### src/rtl/inv_subbytes_iter.sv
// Iterative AES InvSubBytes engine: applies the inverse S-box to a 128-bit state,
// LANES bytes per cycle, with valid/ready handshakes on both sides.
module inv_subbytes_iter #(
  parameter int LANES = 4
) (
  input  logic         clk,
  input  logic         rst_n,
  input  logic         in_valid,
  output logic         in_ready,
  input  logic [127:0] state_in,
  output logic         out_valid,
  input  logic         out_ready,
  output logic [127:0] state_out,
  output logic         busy
);

  localparam int NSTEP = 16 / LANES;
  localparam int CW    = (NSTEP > 1) ? $clog2(NSTEP) : 1;
  localparam logic [CW-1:0] LAST_STEP = CW'(NSTEP - 1);

  if (!(LANES == 1 || LANES == 2 || LANES == 4 || LANES == 8 || LANES == 16)) begin : g_lanes_check
    $error("inv_subbytes_iter: LANES must be 1, 2, 4, 8 or 16");
  end

  // FIPS-197 inverse S-box, entry 0x00 in the most significant byte.
  localparam logic [2047:0] INV_SBOX = {
    128'h52096ad53036a538bf40a39e81f3d7fb,
    128'h7ce339829b2fff87348e4344c4dee9cb,
    128'h547b9432a6c2233dee4c950b42fac34e,
    128'h082ea16628d924b2765ba2496d8bd125,
    128'h72f8f66486689816d4a45ccc5d65b692,
    128'h6c704850fdedb9da5e154657a78d9d84,
    128'h90d8ab008cbcd30af7e45805b8b34506,
    128'hd02c1e8fca3f0f02c1afbd0301138a6b,
    128'h3a9111414f67dcea97f2cfcef0b4e673,
    128'h96ac7422e7ad3585e2f937e81c75df6e,
    128'h47f11a711d29c5896fb7620eaa18be1b,
    128'hfc563e4bc6d279209adbc0fe78cd5af4,
    128'h1fdda8338807c731b11210592780ec5f,
    128'h60517fa919b54a0d2de57a9f93c99cef,
    128'ha0e03b4dae2af5b0c8ebbb3c83539961,
    128'h172b047eba77d626e169146355210c7d
  };

  function automatic logic [7:0] inv_sbox(input logic [7:0] b);
    inv_sbox = INV_SBOX[11'd2047 - {b, 3'd0} -: 8];
  endfunction

  typedef enum logic [1:0] {
    IDLE = 2'd0,
    RUN  = 2'd1,
    DONE = 2'd2
  } fsm_e;

  fsm_e            state_r, state_nxt_s;
  logic [CW-1:0]   cnt_r, cnt_nxt_s;
  logic [127:0]    work_r, work_nxt_s, work_sub_s;
  logic            in_ready_r, out_valid_r, busy_r;
  logic            in_ready_nxt_s, out_valid_nxt_s, busy_nxt_s;

  // Working register with the current lane group replaced by its inverse S-box values.
  always_comb begin
    work_sub_s = work_r;
    for (int j = 0; j < LANES; j++) begin
      work_sub_s[127 - 8*(int'(cnt_r)*LANES + j) -: 8] =
        inv_sbox(work_r[127 - 8*(int'(cnt_r)*LANES + j) -: 8]);
    end
  end

  // Next-state, datapath and registered-output decode.
  always_comb begin
    state_nxt_s = state_r;
    cnt_nxt_s   = cnt_r;
    work_nxt_s  = work_r;
    case (state_r)
      IDLE: begin
        if (in_valid) begin
          work_nxt_s  = state_in;
          cnt_nxt_s   = '0;
          state_nxt_s = RUN;
        end else begin
          state_nxt_s = IDLE;
        end
      end
      RUN: begin
        work_nxt_s = work_sub_s;
        if (cnt_r == LAST_STEP) begin
          // Park the counter at zero so it never exceeds NSTEP-1.
          cnt_nxt_s   = '0;
          state_nxt_s = DONE;
        end else begin
          cnt_nxt_s   = cnt_r + {{(CW-1){1'b0}}, 1'b1};
          state_nxt_s = RUN;
        end
      end
      DONE: begin
        if (out_ready) begin
          state_nxt_s = IDLE;
        end else begin
          state_nxt_s = DONE;
        end
      end
      default: begin
        state_nxt_s = IDLE;
        cnt_nxt_s   = '0;
      end
    endcase
    in_ready_nxt_s  = (state_nxt_s == IDLE);
    out_valid_nxt_s = (state_nxt_s == DONE);
    busy_nxt_s      = (state_nxt_s == RUN) || (state_nxt_s == DONE);
  end

  // State, counter, working register and output flags.
  always_ff @(posedge clk or negedge rst_n) begin
    if (!rst_n) begin
      state_r     <= IDLE;
      cnt_r       <= '0;
      work_r      <= 128'h0;
      in_ready_r  <= 1'b1;
      out_valid_r <= 1'b0;
      busy_r      <= 1'b0;
    end else begin
      state_r     <= state_nxt_s;
      cnt_r       <= cnt_nxt_s;
      work_r      <= work_nxt_s;
      in_ready_r  <= in_ready_nxt_s;
      out_valid_r <= out_valid_nxt_s;
      busy_r      <= busy_nxt_s;
    end
  end

  assign state_out = work_r;
  assign in_ready  = in_ready_r;
  assign out_valid = out_valid_r;
  assign busy      = busy_r;

endmodule

### config.mk
export PLATFORM = asap7
export DESIGN_NAME = inv_subbytes_iter
export DESIGN_NICKNAME = d
export VERILOG_FILES = /design/src/rtl/inv_subbytes_iter.sv
export SDC_FILE = /design/constraint.sdc
export NUM_CORES = 1
export LEC_CHECK = 0
export ABC_AREA = 1
export BUFFER_PORTS_ARGS = -buffer_cell BUFx2_ASAP7_75t_R
export CAP_MARGIN = 20
export CORE_MARGIN = 1
export CORE_UTILIZATION = 40
export CORNER = TC
export DETAILED_ROUTE_END_ITERATION = 7
export SYNTH_ARGS = -nofsm -noshare
export SYNTH_HDL_FRONTEND = slang
export SYNTH_SLANG_ARGS = --single-unit
export TNS_END_PERCENT = 10
### constraint.sdc
# times in ps, capacitances in fF
create_clock -name clk -period 580 [get_ports clk]
set_input_delay 58 -clock clk [delete_from_list [all_inputs] [get_ports clk]]
set_output_delay 58 -clock clk [all_outputs]
set_load 5 [all_outputs]
==> metrics.md, run 1 <==
| Metric | Value |
|---|---|
| GRT overflow | 0 |
| Max H-tree Level | 4 |
| DP Worst Slack | 29.6 ps |
| Fin area | 394 um^2 |
| I/O Pins | 263 |
| Worst path max stage delay | 93 ps |
| Largest net degree at the start of global routing | 74 |
| Fin. Hold Viols | 0 |
| Slowest cell on crit path | NAND2x1 |
| Share of cells above drive strength 1 | 21.2% |
| Fmax | 1.76 GHz |
| Commonest cells after routing, fill and taps aside | OAI21x1 (561), NAND2x1 (512), NOR2x1 (433) |
| Clk_skew | 9.35 ps |
| Inserted Diodes | 0 |
| Placer Congestion | 0.673 |
| Crit share post-route | 97.8% |
| Rel. slew slack | 25.3% |
| Minimum clock period | 567 ps |
| Pre-antenna DRT Iters | 5 |
| R2R Path Start | cnt_r[0]$_DFFE_PN0P_ |
| Synth warnings | 1 |
| Worst-Skew Late Latency | 86 ps |
| TNS Setup | 0 ps |
| Most used cell, CP | OAI21x1 |
| CTS Sinks | 134 |
| RSZ-0062 raised after global routing | no |
| CP Class | reg -> reg |
| Full die area | 0.00101 mm^2 |
| Via density | 8.45 |
| CP Data Arrival Time | 623 ps |
| Maxcap violations | 0 |
| # rows | 110 |
| Flops & latches, synth | 134 |
| Nets@finish | 3716 |
| Hold endpoint | state_out[86]$_DFFE_PN0P_ |
| Placed Area | 378 um^2 |
| Port bufs | 262 |
| Setup slack, reg-to-reg | 13 ps |
| Core Util, Final | 44.6% |
| CTS Buffer Depth | 2 |
| P&R area growth vs syn | 10.8% |
| Synth cell types | 37 |
| Worst-path maximum fanout | 53 |
| Initial core utilization | 40.2% |
| Hold wc startpoint | state_in[86] |
| Syn avg cell area | 0.111 um^2 |
| Final Setup Violations | 0 |
| Slew Limit Fails | 0 |
| Hold Path Depth | 3 |
| Die width | 31.8 um |
| Crit path required time | 636 ps |
| CTS tree | done |
| Seq/Total Area, Yosys | 14.3% |
| Gate count of the mapped netlist | 3196 |
| Routed Antenna Nets | 0 |
| Mapped Area | 355 um^2 |
| Most common cell after layout, fill and taps aside | OAI21x1 |
| Worst-Margin Slew | 239 ps |
| Hpwl dp | 9610 um |
| Worst min path class | in -> reg |
| FF-to-FF path depth | 14 |
| First-pass GRT wire length | 18200 um |
| CP Capture Type | flop |
| Crit path launch type | flop |
| DR WL/cell | 3.29 um |
| Core outline area | 884 um^2 |
| Inserted Clock Buffers | 17 |
| Buffer type at the clock tree root | BUFx8 |
| Final routed DRC violation total | 0 |
| Worst R2R End | state_out[77]$_DFFE_PN0P_ |
| Run status | finished clean |
| Initial DRC count | 543 |
| Post-route setup slack | 12.8 ps |
| Worst path cell trace | BUFx6f, INVx8, NOR2x1, OAI21x1, NAND2x2, NAND2x1, NAND2x1, AOI21x1, OAI21x1, NOR2x1, NOR2x1, OAI21x1, OAI21x1, OAI21x1 |
| Gr usage total | 14.9% |
| Final WL | 12700 um |
| Routed vias | 32700 |
| CTS clk-pin slew, worst paths | 14 ps |
| Number of global-route vias before repair | 28300 |
| Vert. Die Dim | 31.8 um |
[Yosys cell counts]
cell / n / area, um^2
INVx1: 247 / 10.8
OAI22x1: 5 / 0.729
BUFx6f: 24 / 3.50
OR2x2: 6 / 0.525
OA21x2: 79 / 8.06
XNOR2x2: 3 / 0.481
BUFx12f: 8 / 2.10
BUFx4: 3 / 0.306
AO22x1: 3 / 0.394
AND4x1: 2 / 0.204
AND3x1: 42 / 3.67
NOR3x1: 13 / 2.08
NOR2x1: 433 / 37.9
INVx3: 2 / 0.146
DFFASRHQNx1: 134 / 50.8
AND2x2: 77 / 6.74
AOI211x1: 15 / 2.62
NOR2x2: 23 / 3.35
BUFx4f: 25 / 2.92
AOI22x1: 109 / 15.9
AOI221x1: 5 / 1.02
OR4x1: 1 / 0.102
AO21x1: 166 / 14.5
INVx8: 1 / 0.146
INVx2: 18 / 1.05
BUFx2: 100 / 7.29
NAND3x2: 1 / 0.292
AO221x1: 4 / 0.583
NAND2x2: 52 / 7.58
TIEHIx1: 1 / 0.0437
BUFx3: 63 / 5.51
OAI21x1: 561 / 65.4
NAND2x1: 512 / 44.8
OR3x1: 12 / 1.05
BUFx5: 2 / 0.233
NAND3x1: 19 / 3.05
AOI21x1: 425 / 49.6
[flip-flops by register name, summed over array words and instances, names as in the netlist]
| name | flops |
|---|---|
| state_out | 128 |
| cnt_r | 2 |
| busy | 1 |
| in_ready | 1 |
| out_valid | 1 |
| state_r | 1 |
[repair_timing]
item | in CTS | in global routing
hold buffers | 91 | 3
setup buffers | 0 | 0
endpoints found under the hold margin | 91 | 3
gates resized for setup | 0 | 0
[worst max path at each step]
stage / from / endpoint / slack [ps] / depth (start not counted)
floorplan: cnt_r[1]$_DFFE_PN0P_ / state_out[12]$_DFFE_PN0P_ / 160 / 15
global placement: cnt_r[0]$_DFFE_PN0P_ / state_out[125]$_DFFE_PN0P_ / 30 / 15
detailed placement: cnt_r[0]$_DFFE_PN0P_ / state_out[125]$_DFFE_PN0P_ / 30 / 15
CTS: cnt_r[0]$_DFFE_PN0P_ / state_out[77]$_DFFE_PN0P_ / 29 / 14
global route: cnt_r[0]$_DFFE_PN0P_ / state_out[121]$_DFFE_PN0P_ / 4 / 15
finish: cnt_r[0]$_DFFE_PN0P_ / state_out[77]$_DFFE_PN0P_ / 13 / 14
[through the flow]
step                      hold WS [ps]  cells
after floorplan                   31.3   3329
after global placement            72.5   3747
after detailed placement          73.2   3747
after CTS                        0.225   3870
after global routing             0.607   3873
final                             4.04   3873
[metal layers]
| layer | vias to the layer above | wire [um] | global-route usage (%) |
|---|---|---|---|
| M6 | 0 | 27 | 0.148 |
| M1 | 11400 | - | - |
| M5 | 16 | 460 | 3.48 |
| M2 | 17900 | 4320 | 34.0 |
| M4 | 408 | 1830 | 5.35 |
| M3 | 3051 | 6100 | 29.6 |
| M7 | - | 0 | 0 |
[layout make-up]
cell class	count	area (um^2)
flip-flops and latches	134	50.8
repair buffers	461	37.4
fillers	4818	490
multi-input cells	2568	271
inverters	268	12.3
tie cells	134	5.86
clock buffers	19	5.66
clock inverters	13	3.06
well taps	276	8.05
[cells by family after synthesis]
family / share of synthesized area (%)
compound gates: 44.7
xor+xnor: 0.135
flops: 14.3
buf+inv: 9.56
other cells: 0.0123
simple gates: 31.3
[worst max-delay path: cells and delay by family, from the launching register on]
| family | cells | cell delay, ps |
|---|---|---|
| AOI/OAI and AO/OA | 6 | 120 |
| buffers and inverters | 2 | 73 |
| DFF | 1 | 64 |
| and+or+nand+nor | 6 | 256 |
Power of run 1 is not shown: default switching activity piles up to over one toggle a cycle in this logic, so the estimate is an artifact.
==> run 2, diff against run 1 <==
MAX_ROUTING_LAYER = M5   (was unset)
PLACE_DENSITY = 0.57   (was unset)
==> run 2 against run 1 <==
Effect of this change:
- sequential share of layout area barely moved
- maximum frequency up 2.4%
- global-route usage up 4.5 points
- wire length rose by 0.13%
- via count fell by 0.41%
- die area stayed put
- critical path type unchanged
- highest routed layer is now M5
==> metrics.md, run 2 (same netlist as run 1, synthesis figures left out) <==
| Metric | Value |
|---|---|
| Max H-tree Level | 4 (unchanged) |
| Routed vias | 32600 (-0.41%) |
| Largest net degree at the start of global routing | 94 (+27%) |
| Gr usage total | 19.4% (+4.5 points) |
| Worst-path maximum fanout | 42 (-21%) |
| Rel. slew slack | 27.2% (+1.9 points) |
| Final Setup Violations | 0 (unchanged) |
| Share of cells above drive strength 1 | 21.4% (+0.19 points) |
| Fin. Hold Viols | 0 (unchanged) |
| Via density | 8.40 (-0.56%) |
| CTS clk-pin slew, worst paths | 14 ps (about the same) |
| Port bufs | 262 (unchanged) |
| Buf/Inv on CP | 3 (+1) |
| Number of global-route vias before repair | 28000 (-0.87%) |
| Worst-Margin Slew | 233 ps (-6.16 ps) |
| Hold wc startpoint | state_in[8] |
| Placer Congestion | 0.753 (+12%) |
| Hold Path Depth | 3 (unchanged) |
| Crit path required time | 641 ps (+6 ps) |
| Buffer type at the clock tree root | BUFx8 |
| First-pass GRT wire length | 18100 um (-0.19%) |
| Initial core utilization | 40.2% (unchanged) |
| P&R area growth vs syn | 10.8% (about the same) |
| Nets@finish | 3722 (+0.16%) |
| Crit path launch type | flop |
| Inserted Diodes | 0 (unchanged) |
| Clk_skew | 7.52 ps (-1.83 ps) |
| Initial DRC count | 607 (+12%) |
| Inserted Clock Buffers | 17 (unchanged) |
| FF-to-FF path depth | 16 (+2) |
| CTS Buffer Depth | 2 (unchanged) |
| Minimum clock period | 554 ps (-13.0 ps) |
| Vert. Die Dim | 31.8 um (unchanged) |
| GRT overflow | 0 (unchanged) |
| Crit share post-route | 95.5% (-2.2 points) |
| Worst path cell trace | BUFx6f, BUFx6f, NOR2x1, INVx1, AOI21x1, NOR2x2, NAND2x1, NAND2x2, NAND2x1, NAND2x1, OAI21x1, NOR2x1, NOR2x1, NOR2x1, OAI21x1, NAND2x1 |
| Full die area | 0.00101 mm^2 (unchanged) |
| Most common cell after layout, fill and taps aside | OAI21x1 |
| CP Class | reg -> reg |
| Routed Antenna Nets | 0 (unchanged) |
| CP Data Arrival Time | 615 ps (-7 ps) |
| R2R Path Start | cnt_r[0]$_DFFE_PN0P_ |
| Final routed DRC violation total | 0 (unchanged) |
| Worst-Skew Late Latency | 83 ps (-2 ps) |
| Commonest cells after routing, fill and taps aside | OAI21x1 (561), NAND2x1 (510), NOR2x1 (433) |
| Worst min path class | in -> reg |
| Setup slack, reg-to-reg | 26 ps (+13 ps) |
| Top Family by Delay on Critical Path | simple AND/OR/NAND/NOR gates |
| CP Capture Type | flop |
| CTS Sinks | 134 (unchanged) |
| CTS tree | done |
| TNS Setup | 0 ps (unchanged) |
| Worst path max stage delay | 58 ps (-35 ps) |
| RSZ-0062 raised after global routing | no |
| Placed Area | 379 um^2 (+0.21%) |
| Slew Limit Fails | 0 (unchanged) |
| Hold endpoint | state_out[8]$_DFFE_PN0P_ |
| Maxcap violations | 0 (unchanged) |
| Pre-antenna DRT Iters | 4 (-1) |
| Slowest cell on crit path | DFFASRHQNx1 |
| Core outline area | 884 um^2 (unchanged) |
| I/O Pins | 263 (unchanged) |
| Worst R2R End | state_out[37]$_DFFE_PN0P_ |
| Fmax | 1.80 GHz (+2.4%) |
| Die width | 31.8 um (unchanged) |
| Run status | finished clean |
| Fin area | 394 um^2 (about the same) |
| Number of flip-flops in the largest register | 128 (unchanged) |
| DR WL/cell | 3.29 um (about the same) |
| Final WL | 12800 um (+0.13%) |
| # rows | 110 (unchanged) |
| Hpwl dp | 9710 um (+0.98%) |
## run 2: routing by layer
layer / up-vias / GRT usage [%] / wire [um]
M1: 11400 / - / -
M2: 18100 / 34.0 / 4410
M3: 2797 / 29.8 / 6170
M4: 349 / 5.38 / 1750
M5: 0 / 3.30 / 426
M6: 0 / - / 0
M7: - / - / 0
## run 2: area by class of cell
type / instances / area (um^2)
inverter: 268 / 12.3
tap: 276 / 8.05
clock inverter: 12 / 2.38
multi-input combinational: 2568 / 271
timing repair buffer: 467 / 38.2
clock buffer: 20 / 5.76
fill: 4844 / 490
tie: 134 / 5.86
sequential: 134 / 50.8
## run 2: how the worst max path moves through the flow
stage	from	endpoint	slack [ps]	cells after the start
final	cnt_r[0]$_DFFE_PN0P_	state_out[37]$_DFFE_PN0P_	26	16
after global routing	cnt_r[0]$_DFFE_PN0P_	state_out[37]$_DFFE_PN0P_	18	16
after CTS	cnt_r[0]$_DFFE_PN0P_	state_out[37]$_DFFE_PN0P_	14	15
after detailed placement	cnt_r[0]$_DFFE_PN0P_	state_out[69]$_DFFE_PN0P_	10	15
after global placement	cnt_r[0]$_DFFE_PN0P_	state_out[69]$_DFFE_PN0P_	14	15
after floorplan	cnt_r[1]$_DFFE_PN0P_	state_out[12]$_DFFE_PN0P_	160	15
## run 2: worst min-delay path, stage by stage
cell and delay (ps):
BUFx2 16, AOI22x1 16, NAND2x1 11
## run 2: through the flow
step	setup WS (ps)	hold slack [ps]	util [%]	instances
finish	25.8	3.45	44.6	3879
detailed placement	10.3	73.1	42.9	3754
global route	18.5	2.27	44.6	3879
global placement	13.8	73.3	42.9	3754
floorplan	160	31.3	-	3329
CTS	13.6	0.602	44.6	3877
## run 2: repair_timing
item,in CTS,in global routing
endpoints found under the hold margin,130,1
hold buffers,91,1
gates resized for setup,0,2
setup buffers,0,1
setup endpoints to repair,0,72
Power of run 2 is left out for the same reason.
==> run 3, diff against run 2 <==
ABC_AREA = unset   (was 1)
PLACE_DENSITY = 0.58   (was 0.57)
==> run 3 against run 2 <==
Effect of this change:
- design area is 5.8% lower
- highest routed layer unchanged
- critical path depth is 5 lower
- critical endpoint is now state_out[64]$_DFFE_PN0P_
- die area is 2.5% lower
==> metrics.md, run 3 <==
| Metric | Value |
|---|---|
| Run status | finished clean |
| Gate count of the mapped netlist | 2974 (-6.9%) |
| Post-CTS Setup Bufs | 0 (unchanged) |
| Simple-gate share of the synthesized area | 19.3% (-12 points) |
| GRT overflow | 0 (unchanged) |
| Syn avg cell area | 0.116 um^2 (+4.6%) |
| Adder-cell share of the synthesized area | 0.228% (+0.23 points) |
| Largest net degree at the start of global routing | 79 (-16%) |
| Nets@finish | 3259 (-12%) |
| Placed cells | 3364 (-10%) |
| Worst-path maximum fanout | 62 (+48%) |
| Hold-fix buffers at CTS | 14 (-85%) |
| Initial DRC count | 1488 (+150%) |
| CTS tree | done |
| DP Worst Slack | 45.6 ps (+35.3 ps) |
| Maxcap violations | 0 (unchanged) |
| Core outline area | 857 um^2 (-3.1%) |
| Number of global-route vias before repair | 30800 (+9.9%) |
| Seq/Total Area, Yosys | 14.7% (+0.39 points) |
| Final routed DRC violation total | 0 (unchanged) |
| Inserted Diodes | 0 (unchanged) |
| Worst min path class | in -> reg |
| Placer Congestion | 0.764 (+1.5%) |
| Post-route setup slack | 24.8 ps (-1.00 ps) |
| M3 routed WL | 6540 um (+6.1%) |
| Flops & latches, synth | 134 (unchanged) |
| Routed Antenna Nets | 0 (unchanged) |
| Most common cell after layout, fill and taps aside | AO21x1 |
| Share of cells above drive strength 1 | 37.7% (+16 points) |
| Fill cells | 4498 (-7.1%) |
| DR WL/cell | 4.04 um (+23%) |
| Yosys top cell area share | 14.7% (-3.7 points) |
| Cell accounting for the most synthesized area | DFFASRHQNx1 |
| First-pass GRT wire length | 19600 um (+8.2%) |
| Initial core utilization | 40.4% (+0.17 points) |
| Vert. Die Dim | 31.4 um (-1.2%) |
| Minimum clock period | 555 ps (+1.00 ps) |
| Fin. Hold Viols | 0 (unchanged) |
| CTS Sinks | 134 (unchanged) |
| CTS Buffer Depth | 2 (unchanged) |
| # rows | 108 (-1.8%) |
| Rel. slew slack | 28.4% (+1.2 points) |
| Commonest cells after routing, fill and taps aside | AO21x1 (388), BUFx2 (276), AO32x1 (236) |
| Synth warnings | 1 (unchanged) |
| Mapped Area | 346 um^2 (-2.6%) |
| Final Setup Violations | 0 (unchanged) |
| P&R area growth vs syn | 7.26% |
| Port bufs | 262 (unchanged) |
| Full die area | 987 um^2 (-2.5%) |
| Fmax | 1.80 GHz (-0.18%) |
| Gr usage total | 20.6% (+1.2 points) |
| CP Capture Type | flop |
| Crit path launch type | flop |
| Synth cell types | 48 (+30%) |
| Number of flip-flops in the largest register | 128 (unchanged) |
| Xor/xnor share of the synthesized area | 0.742% (+0.61 points) |
| Routed vias | 36500 (+12%) |
| Most frequent cell after synthesis | AO21x1 |
| Via density | 10.7 (+27%) |
| Top cells by area, synth | DFFASRHQNx1 (15%), AO21x1 (9.8%), AO32x1 (8.0%) |
| CTS clk-pin slew, worst paths | 17 ps (+2 ps) |
| Worst-Skew Late Latency | 87 ps (+4 ps) |
| Async S/R FF share, synth | 100% (unchanged) |
| I/O Pins | 263 (unchanged) |
| Buffer type at the clock tree root | BUFx8 |
| Worst-Margin Slew | 229 ps (-3.93 ps) |
| TNS Setup | 0 ps (unchanged) |
| Slew Limit Fails | 0 (unchanged) |
| Pre-antenna DRT Iters | 6 (+2) |
| Crit path required time | 653 ps (+12 ps) |
| Final WL | 13800 um (+8.0%) |
| M2 WL | 4140 um (-6.2%) |
| Largest family of logic cells by synthesized area | compound AO/OA/AOI/OAI gates |
| DR WL M4 | 2430 um (+39%) |
| Compound-gate portion of the synthesized area | 54.2% (+9.5 points) |
| CP Data Arrival Time | 628 ps (+13 ps) |
| Hpwl dp | 9510 um (-2.0%) |
| Final non-filler cell total | 3411 (-12%) |
| Die width | 31.4 um (-1.2%) |
| Crit share post-route | 95.7% (+0.17 points) |
| PostCTS Resize Cnt | 0 (unchanged) |
| Inserted Clock Buffers | 17 (unchanged) |
| Clk_skew | 10.7 ps (+3.21 ps) |
| Post-synth top flop | DFFASRHQNx1 |
| CP Class | reg -> reg |
| Post-synth top cells | AO21x1 (388), BUFx2 (366), AO32x1 (236), OA211x2 (194), OA21x2 (193) |
| Max H-tree Level | 4 (unchanged) |
| RSZ-0062 raised after global routing | no |
run 3: cell count changes after synthesis, moves of 78 or more:
| cell | before | now |
|---|---|---|
| AND2x2 | 77 | 166 |
| AO21x1 | 166 | 388 |
| AO221x1 | 4 | 134 |
| AO32x1 | 0 | 236 |
| AOI21x1 | 425 | 31 |
| BUFx2 | 100 | 366 |
| INVx1 | 247 | 143 |
| NAND2x1 | 512 | 165 |
| NOR2x1 | 433 | 47 |
| OA211x2 | 0 | 194 |
| OA21x2 | 79 | 193 |
| OAI21x1 | 561 | 61 |
| OR3x1 | 12 | 90 |
run 3: area by class of cell:
class / count / area [um^2] / share of cell area (%)
multi-input combinational: 2287 / 258 / 69.5
sequential: 134 / 50.8 / 13.7
timing repair buffer: 408 / 33.8 / 9.12
tap: 271 / 7.90 / 2.13
inverter: 145 / 6.39 / 1.72
tie: 134 / 5.86 / 1.58
clock buffer: 18 / 5.48 / 1.48
clock inverter: 14 / 3.08 / 0.829
run 3: path summary, 6_finish.rpt:
kind	from	end	slack [ps]	depth (start not counted)
min in group asynchronous	rst_n	cnt_r[0]$_DFFE_PN0P_	15	2
max in group asynchronous	rst_n	state_out[87]$_DFFE_PN0P_	428	3
worst min-delay path	state_in[112]	state_out[112]$_DFFE_PN0P_	8	4
worst min register to register	state_out[107]$_DFFE_PN0P_	state_out[107]$_DFFE_PN0P_	77	3
worst max-delay path	cnt_r[0]$_DFFE_PN0P_	state_out[64]$_DFFE_PN0P_	25	11
worst max register to register	cnt_r[0]$_DFFE_PN0P_	state_out[64]$_DFFE_PN0P_	25	11
run 3: worst max-delay path, cell delays in order (launching register included):
cell         delay, ps
DFFASRHQNx1         77
BUFx10              47
AND2x2              42
AO211x2             52
NAND2x1             77
BUFx6f              44
AND2x2              29
AO221x1             24
AO22x1              25
AOI21x1             15
AO221x1             50
AO21x1              30
run 3: logic make-up after synthesis:
family | after synthesis
AO/OA/AOI/OAI | 1538
other | 1
XOR/XNOR | 16
AND/OR/NAND/NOR | 727
flip-flops | 134
adder cells (fa/ha/maj) | 6
buffers and inverters | 552
run 3: per-stage QoR:
step | instance area (um^2) | util [%] | hold slack [ps]
after global placement | 362 | 42.2 | 71.4
after CTS | 371 | 43.3 | 0.173
final | 371 | 43.3 | 8.26
after floorplan | 352 | - | 31.3
after global routing | 371 | 43.3 | 5.84
after detailed placement | 362 | 42.2 | 71.5
run 3: layer usage:
| metal | track usage, % | share of wire (%) |
|---|---|---|
| M6 | - | 0 |
| M5 | 4.04 | 4.8 |
| M4 | 5.83 | 18 |
| M7 | - | 0 |
| M3 | 32.2 | 48 |
| M2 | 34.9 | 30 |
Power of run 3 is left out for the same reason.
